--- src/rtl/plane_fifo_arbiter_if.sv ---
// Write-port bundle between the two plane producers, the arbiter and the pixel FIFO.
// master = producers/FIFO side, slave = arbiter.
interface plane_fifo_arbiter_if #(
  parameter int DATA_W  = 24,
  parameter int USEDW_W = 10
);
  logic [1:0]         req;
  logic               wr0;
  logic [DATA_W-1:0]  data0;
  logic               wr1;
  logic [DATA_W-1:0]  data1;
  logic [USEDW_W-1:0] wrusedw;
  logic               wrfull;
  logic [1:0]         gnt;
  logic [DATA_W-1:0]  FIFO_data;
  logic               wrreq;
  logic               burst_done;
  logic               overflow;

  modport master (
    output req, wr0, data0, wr1, data1, wrusedw, wrfull,
    input  gnt, FIFO_data, wrreq, burst_done, overflow
  );

  modport slave (
    input  req, wr0, data0, wr1, data1, wrusedw, wrfull,
    output gnt, FIFO_data, wrreq, burst_done, overflow
  );
endinterface

--- src/rtl/plane_fifo_arbiter.sv ---
// Round-robin burst arbiter sharing the VGA pixel FIFO write port between two planes.
// A burst starts only with FIFO headroom and runs for up to BURST_LEN accepted words.
module plane_fifo_arbiter #(
  parameter int DATA_W      = 24,
  parameter int USEDW_W     = 10,
  parameter int FILL_THRESH = 500,
  parameter int BURST_LEN   = 8
) (
  input  logic                clock,
  input  logic                reset,
  plane_fifo_arbiter_if.slave bus
);

  localparam int CNT_W = $clog2(BURST_LEN + 1);

  localparam logic [0:0] ST_IDLE  = 1'b0;
  localparam logic [0:0] ST_GRANT = 1'b1;

  localparam logic [USEDW_W-1:0] THRESH    = USEDW_W'(FILL_THRESH);
  localparam logic [CNT_W-1:0]   LAST_BEAT = CNT_W'(BURST_LEN - 1);

  logic [0:0]       r_state;
  logic [1:0]       r_gnt;
  logic [CNT_W-1:0] r_beat_cnt;
  logic             r_last_served;
  logic             r_overflow;

  logic              w_sel;
  logic              w_wr_g;
  logic              w_req_g;
  logic [DATA_W-1:0] w_data_g;
  logic              w_wrreq;
  logic              w_burst_end;
  logic              w_headroom;
  logic [1:0]        w_winner;

  // NOTE: every always_comb output gets a default first so no path leaves it unassigned (no latch).
  always_comb begin
    w_sel       = r_gnt[1];
    w_wr_g      = w_sel ? bus.wr1     : bus.wr0;
    w_req_g     = w_sel ? bus.req[1]  : bus.req[0];
    w_data_g    = w_sel ? bus.data1   : bus.data0;
    w_wrreq     = (r_state == ST_GRANT) && w_wr_g && !bus.wrfull;
    // Early release still lets the word presented in the same cycle through.
    w_burst_end = (r_state == ST_GRANT) &&
                  ((w_wrreq && (r_beat_cnt == LAST_BEAT)) || !w_req_g);
    w_headroom  = bus.wrusedw < THRESH;

    w_winner = 2'b00;
    case (bus.req)
      2'b01:   w_winner = 2'b01;
      2'b10:   w_winner = 2'b10;
      2'b11:   w_winner = r_last_served ? 2'b01 : 2'b10;
      default: w_winner = 2'b00;
    endcase
  end

  assign bus.gnt        = r_gnt;
  assign bus.FIFO_data  = (|r_gnt) ? w_data_g : '0;
  assign bus.wrreq      = w_wrreq;
  assign bus.burst_done = w_burst_end;
  assign bus.overflow   = r_overflow;

  // NOTE: state registers use non-blocking assignments so every flop samples pre-edge values.
  always_ff @(posedge clock or posedge reset) begin
    if (reset) begin
      r_state       <= ST_IDLE;
      r_gnt         <= 2'b00;
      r_beat_cnt    <= '0;
      r_last_served <= 1'b1;
      r_overflow    <= 1'b0;
    end else begin
      if ((r_state == ST_GRANT) && bus.wrfull && w_wr_g) begin
        r_overflow <= 1'b1;
      end

      if (r_state == ST_IDLE) begin
        if (w_headroom && (|bus.req)) begin
          r_state    <= ST_GRANT;
          r_gnt      <= w_winner;
          r_beat_cnt <= '0;
        end
      end else begin
        if (w_burst_end) begin
          r_state       <= ST_IDLE;
          r_gnt         <= 2'b00;
          r_beat_cnt    <= '0;
          r_last_served <= w_sel;
        end else if (w_wrreq) begin
          r_beat_cnt <= r_beat_cnt + 1'b1;
        end
      end
    end
  end

endmodule

--- src/flat_wrapper.sv ---
// flat-port wrapper written by rule: the top's interface ports become plain ports
module plane_fifo_arbiter_flat 
#(
  parameter int DATA_W      = 24,
  parameter int USEDW_W     = 10,
  parameter int FILL_THRESH = 500,
  parameter int BURST_LEN   = 8
)
  (clock, reset, bus_req, bus_wr0, bus_data0, bus_wr1, bus_data1, bus_wrusedw, bus_wrfull, bus_gnt, bus_FIFO_data, bus_wrreq, bus_burst_done, bus_overflow);
  plane_fifo_arbiter_if #(.DATA_W(DATA_W), .USEDW_W(USEDW_W)) bus_i ();
  input  logic clock;
  input  logic reset;
  input wire logic [$bits(bus_i.req)-1:0] bus_req;
  input wire logic [$bits(bus_i.wr0)-1:0] bus_wr0;
  input wire logic [$bits(bus_i.data0)-1:0] bus_data0;
  input wire logic [$bits(bus_i.wr1)-1:0] bus_wr1;
  input wire logic [$bits(bus_i.data1)-1:0] bus_data1;
  input wire logic [$bits(bus_i.wrusedw)-1:0] bus_wrusedw;
  input wire logic [$bits(bus_i.wrfull)-1:0] bus_wrfull;
  output wire logic [$bits(bus_i.gnt)-1:0] bus_gnt;
  output wire logic [$bits(bus_i.FIFO_data)-1:0] bus_FIFO_data;
  output wire logic [$bits(bus_i.wrreq)-1:0] bus_wrreq;
  output wire logic [$bits(bus_i.burst_done)-1:0] bus_burst_done;
  output wire logic [$bits(bus_i.overflow)-1:0] bus_overflow;
  assign bus_i.req = bus_req;
  assign bus_i.wr0 = bus_wr0;
  assign bus_i.data0 = bus_data0;
  assign bus_i.wr1 = bus_wr1;
  assign bus_i.data1 = bus_data1;
  assign bus_i.wrusedw = bus_wrusedw;
  assign bus_i.wrfull = bus_wrfull;
  assign bus_gnt = bus_i.gnt;
  assign bus_FIFO_data = bus_i.FIFO_data;
  assign bus_wrreq = bus_i.wrreq;
  assign bus_burst_done = bus_i.burst_done;
  assign bus_overflow = bus_i.overflow;
  plane_fifo_arbiter #(.DATA_W(DATA_W), .USEDW_W(USEDW_W), .FILL_THRESH(FILL_THRESH), .BURST_LEN(BURST_LEN)) u_core (.clock(clock), .reset(reset), .bus(bus_i));
endmodule
--- config.mk ---
export PLATFORM = ihp-sg13g2
export DESIGN_NAME = plane_fifo_arbiter_flat
export DESIGN_NICKNAME = d
export VERILOG_FILES = /design/src/rtl/plane_fifo_arbiter_if.sv /design/src/rtl/plane_fifo_arbiter.sv /design/src/flat_wrapper.sv
export SDC_FILE = /design/constraint.sdc
export NUM_CORES = 1
export LEC_CHECK = 0
export ABC_AREA = 1
export BUFFER_PORTS_ARGS = -buffer_cell sg13g2_buf_4
export CORE_UTILIZATION = 40
export CTS_BUF_LIST = sg13g2_buf_4 sg13g2_buf_8
export DETAILED_ROUTE_END_ITERATION = 8
export GPL_TIMING_DRIVEN = 0
export PLACE_DENSITY = 0.89
export SLEW_MARGIN = 20
export SYNTH_ARGS = -nofsm -noshare
export SYNTH_HDL_FRONTEND = slang
export SYNTH_SLANG_ARGS = --single-unit
--- constraint.sdc ---
create_clock -name clock -period 1.3 [get_ports clock]
set_clock_uncertainty 0.2 [all_clocks]
set_input_delay 0.13 -clock clock [delete_from_list [all_inputs] [get_ports clock]]
set_output_delay 0.13 -clock clock [all_outputs]
set_load 0.005 [all_outputs]
==> metrics.cfg, run 1 <==
[power_and_ir_drop]
cellPowerDensity_mw_per_mm2 = 622
power_mw = 2.10
p_leak_nw = 72.4
ir_worst_vdd_mv = 6.45

[sta]
final-hold-violation-count = 0
rsz0062_at_grt = true
worst_pin_slew_ns = 0.227
max_freq_ghz = 0.711
post-route-period-util_pct = 108
worst_slack_ns = -0.106
drv_slew = 0
finalSetupViolCount = 26
drv_fanout = 0
relSlewSlack_pct = 90.9
min_period_ns = 1.41

[place]
dp_hpwl_um = 5480
io_buffers = 91
placed_cell_area_mm2 = 0.00296
place.gp.congestion = 0.588

[setup_path]
max_stage_delay_ns = 0.20
critPathRequiredTime_ns = 1.15
endpoint_kind = flip-flop
crit_type = reg2reg
crit_chain = buf_8 > inv_8 > nand2_2 > nor2b_2 > nand3_1 > nand2_2 > nand2_2 > buf_8 > buf_16 > nand3_1 > nand2_1 > nand2_2
slowest_stage = dfrbpq_2
path_buf_inv = 4
critPathMaxFanout = 6
crit_top_cell = nand2_2
path_delay_family = simple AND/OR/NAND/NOR gates
startpoint_type = flip-flop
arrival_ns = 1.25

[layout]
num_antenna_cells = 0
drive_gt1_share_pct = 46.2
multiInputGateArea_um2 = 914
final_nets = 339
final_area_mm2 = 0.00337
area_growth_syn_to_layout_pct = 113
seq_area_um2 = 445
fill_cells = 109

[clock_network]
path_clk_slew_ns = 0.04
clock_sinks = 9
clock_latency_ns = 0.17
clockBufferDepth = 2
cts_buffers = 3
root_buffer = buf_4
cts_tree = done
htree_levels = 1

[floorplan]
ioPinCount = 94
core_mm2 = 0.00377
start_util_pct = 42.0
die_h_um = 98.0
chipWidth_um = 98.0
die_area_mm2 = 0.00960
rows = 16
taps = 0

[synth]
synth_common_cells = 43 x nand2_1, 34 x inv_1, 27 x o21ai_1
synth_comb_area_leader = simple AND/OR/NAND/NOR gates
ys_top_cells_by_area = dfrbpq_1 28%, nand2_1 20%, o21ai_1 15%
synth-simple-area-share_pct = 33.3
ys_warn_count = 1
yosysSeqAreaShare_pct = 27.8
synth_area_mm2 = 0.00159
syn_inst = 149
ys_seq_elements = 9
syn_area_per_cell_um2 = 10.6
yosys-mux-area-fraction_pct = 1.14
synth_flop_cell = dfrbpq_1
post-synth-top-area-cell = dfrbpq_1
synth_compound_area_share_pct = 18.0
synth_nets = 214
yosysTopAreaCellShare_pct = 27.8
yosys.cell_count.top_type = nand2_1
synth_cell_types = 19
yosys.area_share.xor_xnor_pct = 2.75

[drt]
ant_nets = 0
drt-initial-drc-count = 109
drc = 0
wire_per_inst_um = 25.8
num_vias = 1475
wl_um = 7040
viasPerCell = 5.40
drt-pass1-iter-count = 4

[worst_hold_path]
min_path_type = in2reg

[global_routing]
grt_pass1_vias = 1341
grt_pass1_wl_um = 9900
grt_start_max_net_pins = 9
track_usage_pct = 9.73
gr-total-overflow = 0
antenna_found_initial = 0

[flow_run]
drv_cap = 0

[run_status]
violations = setup timing
status = complete, but fails checks

## where the power goes
group	internal [mW]	switching [mW]	total, mW
combinational	0.815	0.594	1.41
sequential	0.484	0.0521	0.536
clock	0.0869	0.0648	0.152
total	1.39	0.711	2.10
## worst min-delay path: stages
cell,delay (ns)
buf_4,0.07
a21oi_1,0.08
nand2_2,0.04
o21ai_1,0.04
## flip-flops by register name (all words and copies together) (netlist names)
register,flops
u_core.bus.overflow,1
u_core.bus.gnt,2
u_core.r_beat_cnt,4
u_core.r_state,1
u_core.r_last_served,1
## per-stage QoR
step	TNS, ns	instances	hold slack, ns	worst slack, ns	util [%]
finish	-1.56	273	0.0411	-0.106	89.3
global route	-3.38	273	0.0618	-0.164	89.3
CTS	-0.111	266	0.00339	-0.0257	85.0
detailed placement	-6.44	247	0.0808	-0.346	78.4
global placement	0	240	0.0747	0.00445	77.0
floorplan	0	149	0.0625	0.103	-
## layout make-up
type / instances / area share (%)
flip-flops and latches: 9 / 13.2
inverters: 35 / 6.24
clock inverters: 1 / 0.161
plain buffers: 2 / 0.538
repair buffers: 123 / 51.5
clock buffers: 3 / 1.29
multi-input cells: 100 / 27.1
## cell usage in the layout (no fill, tap or decap), types with 3 or more instances in the layout
cell type  netlist  routed
inv_1           34      33
nand2_1         43      34
a21oi_1          3       3
nor2_1           5       5
nand2_2          5      14
buf_4            0      93
dfrbpq_1         9       7
nand4_1          5       5
o21ai_1         27      27
xnor2_1          3       3
buf_1            4      21
buf_2            0       3
buf_8            0       8
nand3_1          3       3
## layer usage
metal | GRT usage [%] | wire [µm] | vias to the layer above
Metal5 | 0 | 3 | -
Metal4 | 1.05 | 696 | 2
Metal3 | 11.0 | 2370 | 87
Metal2 | 29.6 | 3960 | 670
Metal1 | - | - | 716
## path summary, 6_finish.rpt
kind,from,to,slack [ns],cells after the start
max,u_core.bus.gnt[1]$_DFFE_PP0P_,u_core.r_beat_cnt[2]$_DFFE_PP0P_,-0.11,12
min in group asynchronous,reset,u_core.r_state$_DFF_PP0_,0.38,3
min reg2reg,u_core.bus.overflow$_DFFE_PP0P_,u_core.bus.overflow$_DFFE_PP0P_,0.09,1
max reg2reg,u_core.bus.gnt[1]$_DFFE_PP0P_,u_core.r_beat_cnt[2]$_DFFE_PP0P_,-0.11,12
max in group asynchronous,reset,u_core.bus.overflow$_DFFE_PP0P_,0.22,4
min,bus_req[0],u_core.bus.gnt[1]$_DFFE_PP0P_,0.04,4
## kinds of logic (layout without fill, tap and decap cells)
group	Yosys count	after routing
multiplexers	1	1
buffers and inverters	40	164
AND/OR/NAND/NOR	65	65
flip-flops	9	9
AO/OA/AOI/OAI	31	31
XOR/XNOR	3	3
## what timing repair did
action,4_1_cts,5_1_grt
gates resized for setup,25,17
setup endpoints to repair,34,28
setup buffers,14,9
hold buffers,2,0
pin swaps,4,7
hold endpoints to repair,2,0
Note: power is estimated with default switching activity, not from simulation.
==> run 2, diff against run 1 <==
ABC_AREA = unset   (was 1)
CORE_AREA = 18 18 81 84   (was unset)
CORE_UTILIZATION = unset   (was 40)
DIE_AREA = 0 0 99 102   (was unset)
PLACE_DENSITY = 0.86   (was 0.89)
==> run 2 against run 1 <==
  * The flow still finishes with violations (setup timing)
  * Setup slack gained 0.022 ns
  * Worst hold slack lost 0.018 ns
  * Design area shrank 3.1%
  * Maximum frequency grew 1.6%
  * Synthesized cell count shrank 21%
  * Clock power shrank 3%
  * Register-to-register slack gained 0.14 ns
  * Non-clock buffer count shrank 1
  * Sequential share of layout area grew 0.37 points
  * Synthesized area shrank 11%
  * Critical path type is now reg2out
==> metrics.cfg, run 2 <==
[setup_path]
critPathMaxFanout = 8  ; +2
arrival_ns = 1.05  ; -0.20 ns
reg2reg_depth = 7  ; -5
rr_endpoint = u_core.r_last_served$_DFFE_PP1P_
critPathRequiredTime_ns = 0.97  ; -0.18 ns
endpoint_kind = primary output
crit_type = reg2out
r2r-start = u_core.bus.gnt[1]$_DFFE_PP0P_
startpoint_type = flip-flop
rrSetupSlack_ns = 0.03  ; +0.14 ns

[floorplan]
taps = 0  ; unchanged
start_util_pct = 35.2  ; -6.8 points
die_h_um = 102  ; +4.1%
die_area_mm2 = 0.0101  ; +5.2%
ioPinCount = 94  ; unchanged
rows = 17  ; +1
core_mm2 = 0.00401  ; +6.2%
chipWidth_um = 99  ; +1.1%

[power_and_ir_drop]
p_leak_nw = 91.9  ; +27%
combPwrFrac_pct = 64.0  ; -3.2 points
power_frac_clock_pct = 8.4  ; +1.2 points
cellPowerDensity_mw_per_mm2 = 534  ; -14%
p_sw_share_pct = 29.9  ; -4.0 points
pwr-share-seq_pct = 27.5  ; +1.9 points
internal_power_mw = 1.22  ; -12%
ir_worst_vdd_mv = 3.69  ; -43%
switching_power_mw = 0.522  ; -27%

[layout]
seq_area_um2 = 443  ; -0.41%
final_nets = 305  ; -10%
num_antenna_cells = 0  ; unchanged
drive_gt1_share_pct = 49.8  ; +3.6 points
area_growth_syn_to_layout_pct = 131
fill_cells = 144  ; +32%
multiInputGateArea_um2 = 758  ; -17%
final_cell_mix = 87 x buf_4, 28 x inv_1, 25 x a22oi_1
layout_commonest_cell = buf_4
largest_register_ffs = 4  ; unchanged
final_cells = 239  ; -12%
regMostFlops = u_core.r_beat_cnt
final_area_mm2 = 0.00327  ; -3.1%

[clock_network]
root_buffer = buf_4
cts_tree = done
clockBufferDepth = 2  ; unchanged
cts_buffers = 3  ; unchanged
clock_sinks = 9  ; unchanged
clock_latency_ns = 0.16  ; about the same
path_clk_slew_ns = 0.04  ; about the same
htree_levels = 1  ; unchanged

[drt]
drt-pass1-iter-count = 4  ; unchanged
drc = 0  ; unchanged
num_vias = 1351  ; -8.4%
drt-initial-drc-count = 101  ; -7.3%
ant_nets = 0  ; unchanged
wire_per_inst_um = 30.2  ; +17%
wl_um = 7210  ; +2.5%
viasPerCell = 5.65  ; +4.6%

[global_routing]
track_usage_pct = 8.60  ; -1.1 points
grt_start_max_net_pins = 9  ; unchanged
gr-total-overflow = 0  ; unchanged
antenna_found_initial = 0  ; unchanged
grt_pass1_wl_um = 9360  ; -5.5%
grt_pass1_vias = 1193  ; -11%

[worst_hold_path]
min_path_type = in2reg
holdPathEnd = u_core.bus.gnt[0]$_DFFE_PP0P_
hold_depth = 4  ; unchanged
hp-start = bus_req[0]

[sta]
worst_slack_ns = -0.0838  ; +0.0221 ns
min_period_ns = 1.38  ; -0.0221 ns
finalSetupViolCount = 22  ; -15%
drv_slew = 0  ; unchanged
setup-tns-final_ns = -0.840  ; +0.723 ns
max_freq_ghz = 0.723  ; +1.6%
worst_pin_slew_ns = 0.223  ; -0.00462 ns
relSlewSlack_pct = 91.1  ; +0.18 points
drv_fanout = 0  ; unchanged
rsz0062_at_grt = true
post-route-period-util_pct = 106  ; -1.7 points
final-hold-violation-count = 0  ; unchanged

[synth]
synth_flop_cell = dfrbpq_1
ys_seq_elements = 9  ; unchanged
yosysSeqAreaShare_pct = 31.3  ; +3.5 points
synth_area_mm2 = 0.00141  ; -11%
ys_top_cells_by_area = dfrbpq_1 31%, a22oi_1 19%, inv_1 11%
syn_inst = 118  ; -21%
synth_cell_types = 23  ; +4
yosysTopAreaCellShare_pct = 31.3  ; +3.5 points
ys_warn_count = 1  ; unchanged
synth_nets = 183  ; -14%
post-synth-top-area-cell = dfrbpq_1
yosys.cell_count.top_type = inv_1
synth_common_cells = 28 x inv_1, 25 x a22oi_1, 11 x o21ai_1
syn_area_per_cell_um2 = 12.0  ; +12%

[run_status]
violations = setup timing
status = complete, but fails checks

[place]
place.gp.congestion = 0.581  ; -1.2%
io_buffers = 91  ; unchanged
dp_worst_setup_slack_ns = -0.246  ; +0.0999 ns
dp_hpwl_um = 5530  ; +0.81%
placed_cell_area_mm2 = 0.00280  ; -5.4%
placed_cells = 218  ; -12%

[flow_run]
drv_cap = 0  ; unchanged

[run 2: power by group through the flow]
stage	combinational (mW)	clock [mW]	sequential, mW
floorplan	0.312	0	0.472
detailed placement	0.794	0	0.481
CTS	0.933	0.151	0.477
global placement	0.744	0	0.478
finish	1.12	0.147	0.480
global route	1.19	0.161	0.486
[run 2: worst max path at each step]
stage	from	end	slack, ns	depth (start not counted)
floorplan	u_core.r_state$_DFF_PP0_	u_core.r_last_served$_DFFE_PP1P_	0.23	6
global placement	u_core.bus.gnt[1]$_DFFE_PP0P_	bus_FIFO_data[11]	0.04	6
detailed placement	u_core.bus.gnt[1]$_DFFE_PP0P_	bus_FIFO_data[7]	-0.25	8
CTS	u_core.bus.gnt[1]$_DFFE_PP0P_	bus_burst_done	-0.05	6
global route	u_core.bus.gnt[1]$_DFFE_PP0P_	bus_FIFO_data[13]	-0.15	8
finish	u_core.bus.gnt[1]$_DFFE_PP0P_	bus_FIFO_data[13]	-0.08	7
[run 2: cell type report]
type / count / area share [%]
multi-input cells: 74 / 23.2
clock buffers: 3 / 1.33
inverters: 28 / 4.72
flip-flops and latches: 9 / 13.6
plain buffers: 6 / 2.50
clock inverters: 1 / 0.167
repair buffers: 118 / 54.5
[run 2: per-stage QoR]
stage          hold slack (ns)  power [mW]  utilization (%)
2_1_floorplan           0.0405       0.784                -
3_3_place_gp            0.0563        1.22             68.1
3_5_place_dp            0.0783        1.27             69.8
4_1_cts                 0.0188        1.56             76.9
5_1_grt                 0.0331        1.83             81.4
6_report                0.0230        1.74             81.4
[run 2: routing by layer]
metal,wire length [µm],GRT usage (%),up-vias
Metal5,0,0,-
Metal1,-,-,657
Metal2,3080,19.6,633
Metal4,292,0,0
Metal3,3830,15.2,61
[run 2: kinds of logic (layout without fill, tap and decap cells)]
| family | after synthesis | count (layout) | synth area share [%] |
|---|---|---|---|
| AND/OR/NAND/NOR | 33 | 33 | 21.5 |
| multiplexers | 2 | 2 | 2.70 |
| AO/OA/AOI/OAI | 39 | 39 | 28.5 |
| flip-flops | 9 | 9 | 31.3 |
| buffers and inverters | 35 | 156 | 16.1 |
[run 2: critical path, stage by stage, from the launching register on]
cell and delay [ns]:
dfrbpq_2 0.21, buf_8 0.08, buf_16 0.07, buf_1 0.11, buf_4 0.15, a22oi_1 0.10
inv_1 0.07, buf_4 0.10
[run 2: timing repair]
| action | 4_1_cts | 5_1_grt |
|---|---|---|
| setup buffers | 10 | 6 |
| hold endpoints to repair | 3 | 0 |
| hold buffers | 3 | 0 |
| pin swaps | 3 | 17 |
| resized for setup | 26 | 17 |
| cloned | 0 | 0 |
| setup endpoints to repair | 32 | 30 |
==> run 3, diff against run 2 <==
clock period = 1.6 ns   (was 1.3 ns; I/O delays follow)
==> run 3 against run 2 <==
  * The run now ends clean
  * Sequential power down 19%
  * Design area down 10%
  * Via count down 10%
  * Worst hold slack worse by 0.0097 ns
  * Cell count down 5.0%
  * Utilization down 8.2 points
  * Global-route usage down 0.50 points
  * Critical path depth unchanged
  * Critical endpoint is now bus_burst_done
  * Highest routed layer unchanged
==> metrics.cfg, run 3 (synthesis results as in run 2) <==
[run_status]
status = complete, no violations

[drt]
wire_per_inst_um = 26.8  ; -11%
num_vias = 1214  ; -10%
wl_metal3_um = 3440  ; -10%
ant_nets = 0  ; unchanged
wl_um = 6080  ; -16%
drt-initial-drc-count = 96  ; -5.0%
viasPerCell = 5.35  ; -5.4%
routedLengthmetal2_um = 2460  ; -20%
drt-pass1-iter-count = 4  ; unchanged
drc = 0  ; unchanged
wl_metal4_um = 182  ; -38%

[sta]
relSlewSlack_pct = 91.3  ; +0.15 points
max_freq_ghz = 0.656
setup-tns-final_ns = 0  ; +0.840 ns
min_period_ns = 1.52
finalSetupViolCount = 0  ; -100%
final-hold-violation-count = 0  ; unchanged
rsz0062_at_grt = false
drv_slew = 0  ; unchanged
drv_fanout = 0  ; unchanged
post-route-period-util_pct = 95.3
whs_ns = 0.0133  ; -0.00972 ns
worst_pin_slew_ns = 0.219  ; -0.00380 ns

[power_and_ir_drop]
p_leak_nw = 100  ; +9.1%
combPwrFrac_pct = 57.4  ; -6.6 points
power_frac_clock_pct = 9.9  ; +1.5 points
pwr-share-seq_pct = 32.7  ; +5.2 points
power_mw = 1.19  ; -32%
internal_power_mw = 0.831  ; -32%
ir_worst_vdd_mv = 8.28  ; +120%
p_sw_share_pct = 30.2  ; +0.23 points
cellPowerDensity_mw_per_mm2 = 406  ; -24%
switching_power_mw = 0.359  ; -31%

[clock_network]
htree_levels = 1  ; unchanged
path_clk_slew_ns = 0.04  ; about the same
clock_latency_ns = 0.16  ; about the same
clock_sinks = 9  ; unchanged
cts_tree = done
root_buffer = buf_4
cts_buffers = 3  ; unchanged
clockBufferDepth = 2  ; unchanged

[floorplan]
die_h_um = 102  ; unchanged
chipWidth_um = 99  ; unchanged
taps = 0  ; unchanged
core_mm2 = 0.00401  ; unchanged
rows = 17  ; unchanged
ioPinCount = 94  ; unchanged
start_util_pct = 35.2  ; unchanged
die_area_mm2 = 0.0101  ; unchanged

[layout]
final_cell_mix = 97 x buf_4, 29 x inv_1, 25 x a22oi_1
drive_gt1_share_pct = 49.8  ; about the same
seq_area_um2 = 443  ; unchanged
largest_register_ffs = 4  ; unchanged
fill_cells = 182  ; +26%
final_cells = 227  ; -5.0%
multiInputGateArea_um2 = 748  ; -1.4%
area_growth_syn_to_layout_pct = 108
layout_commonest_cell = buf_4
final_nets = 293  ; -3.9%
num_antenna_cells = 0  ; unchanged
regMostFlops = u_core.r_beat_cnt

[global_routing]
track_usage_pct = 8.10  ; -0.50 points
grt_pass1_vias = 1147  ; -3.9%
gr-total-overflow = 0  ; unchanged
grt_pass1_wl_um = 8830  ; -5.6%
antenna_found_initial = 0  ; unchanged
grt_start_max_net_pins = 9  ; unchanged

[place]
io_buffers = 91  ; unchanged
place.gp.congestion = 0.581  ; unchanged
placed_cells = 218  ; unchanged
dp_hpwl_um = 5530  ; unchanged

[flow_run]
drv_cap = 0  ; unchanged

[setup_path]
rr_endpoint = u_core.r_last_served$_DFFE_PP1P_
arrival_ns = 1.16  ; +0.11 ns
reg2reg_depth = 9  ; +2
crit_type = reg2out
critPathRequiredTime_ns = 1.24  ; +0.27 ns
critPathMaxFanout = 8  ; unchanged
endpoint_kind = primary output
startpoint_type = flip-flop
rrSetupSlack_ns = 0.21  ; +0.18 ns
r2r-start = u_core.r_state$_DFF_PP0_

[worst_hold_path]
min_path_type = in2async

## run 3: cell types whose count changed in the layout (fill, tap and decap cells not counted), sizes merged
cell	previous run	this run
dlygate4sd3	3	2
buf	124	113
## run 3: cell type report
type | count | area share (%)
clock inverters | 1 | 0.185
inverters | 28 | 5.19
repair buffers | 105 | 50.1
clock buffers | 3 | 1.48
plain buffers | 7 | 2.53
flip-flops and latches | 9 | 15.1
multi-input cells | 74 | 25.5
## run 3: metal layers
layer / share of wire [%] / up-vias / track usage (%)
Metal1: - / 633 / -
Metal2: 40 / 539 / 18.0
Metal3: 57 / 42 / 14.6
Metal4: 3.0 / 0 / 0
Metal5: 0 / - / 0
## run 3: stage by stage
step | instance area [µm²] | worst slack, ns | utilization [%]
after floorplan | 1410 | 0.530 | -
after global placement | 2730 | 0.311 | 68.1
after detailed placement | 2800 | 0.0241 | 69.8
after CTS | 2910 | 0.0260 | 72.7
after global routing | 2940 | 0.0120 | 73.2
final | 2940 | 0.0757 | 73.2
## run 3: timing repair
| action | CTS | global route |
|---|---|---|
| resized for setup | 6 | 6 |
| hold endpoints to repair | 2 | 0 |
| setup endpoints to repair | 18 | 17 |
| setup buffers | 3 | 0 |
| pin swaps | 1 | 1 |
| hold buffers | 2 | 0 |
## run 3: worst max path at each step
stage,slack [ns],end,startpoint,cells past startpoint
final,0.08,bus_burst_done,u_core.r_state$_DFF_PP0_,7
after detailed placement,0.02,bus_FIFO_data[7],u_core.bus.gnt[1]$_DFFE_PP0P_,8
after CTS,0.03,bus_burst_done,u_core.r_state$_DFF_PP0_,7
after floorplan,0.53,u_core.r_last_served$_DFFE_PP1P_,u_core.r_state$_DFF_PP0_,6
after global routing,0.01,bus_burst_done,u_core.r_state$_DFF_PP0_,7
after global placement,0.31,bus_FIFO_data[11],u_core.bus.gnt[1]$_DFFE_PP0P_,6
## run 3: worst max-delay path, cell delays in order (launching register included)
cell	delay, ns
dfrbpq_1	0.19
buf_8	0.07
buf_2	0.11
nor2b_2	0.14
nand2_2	0.08
buf_4	0.11
o21ai_1	0.16
buf_4	0.14
## run 3: power groups by stage
stage	logic, mW	registers (mW)	clock network, mW
2_1_floorplan	0.253	0.383	0
3_3_place_gp	0.604	0.389	0
6_report	0.684	0.389	0.118
3_5_place_dp	0.645	0.391	0
4_1_cts	0.670	0.388	0.122
5_1_grt	0.737	0.395	0.131
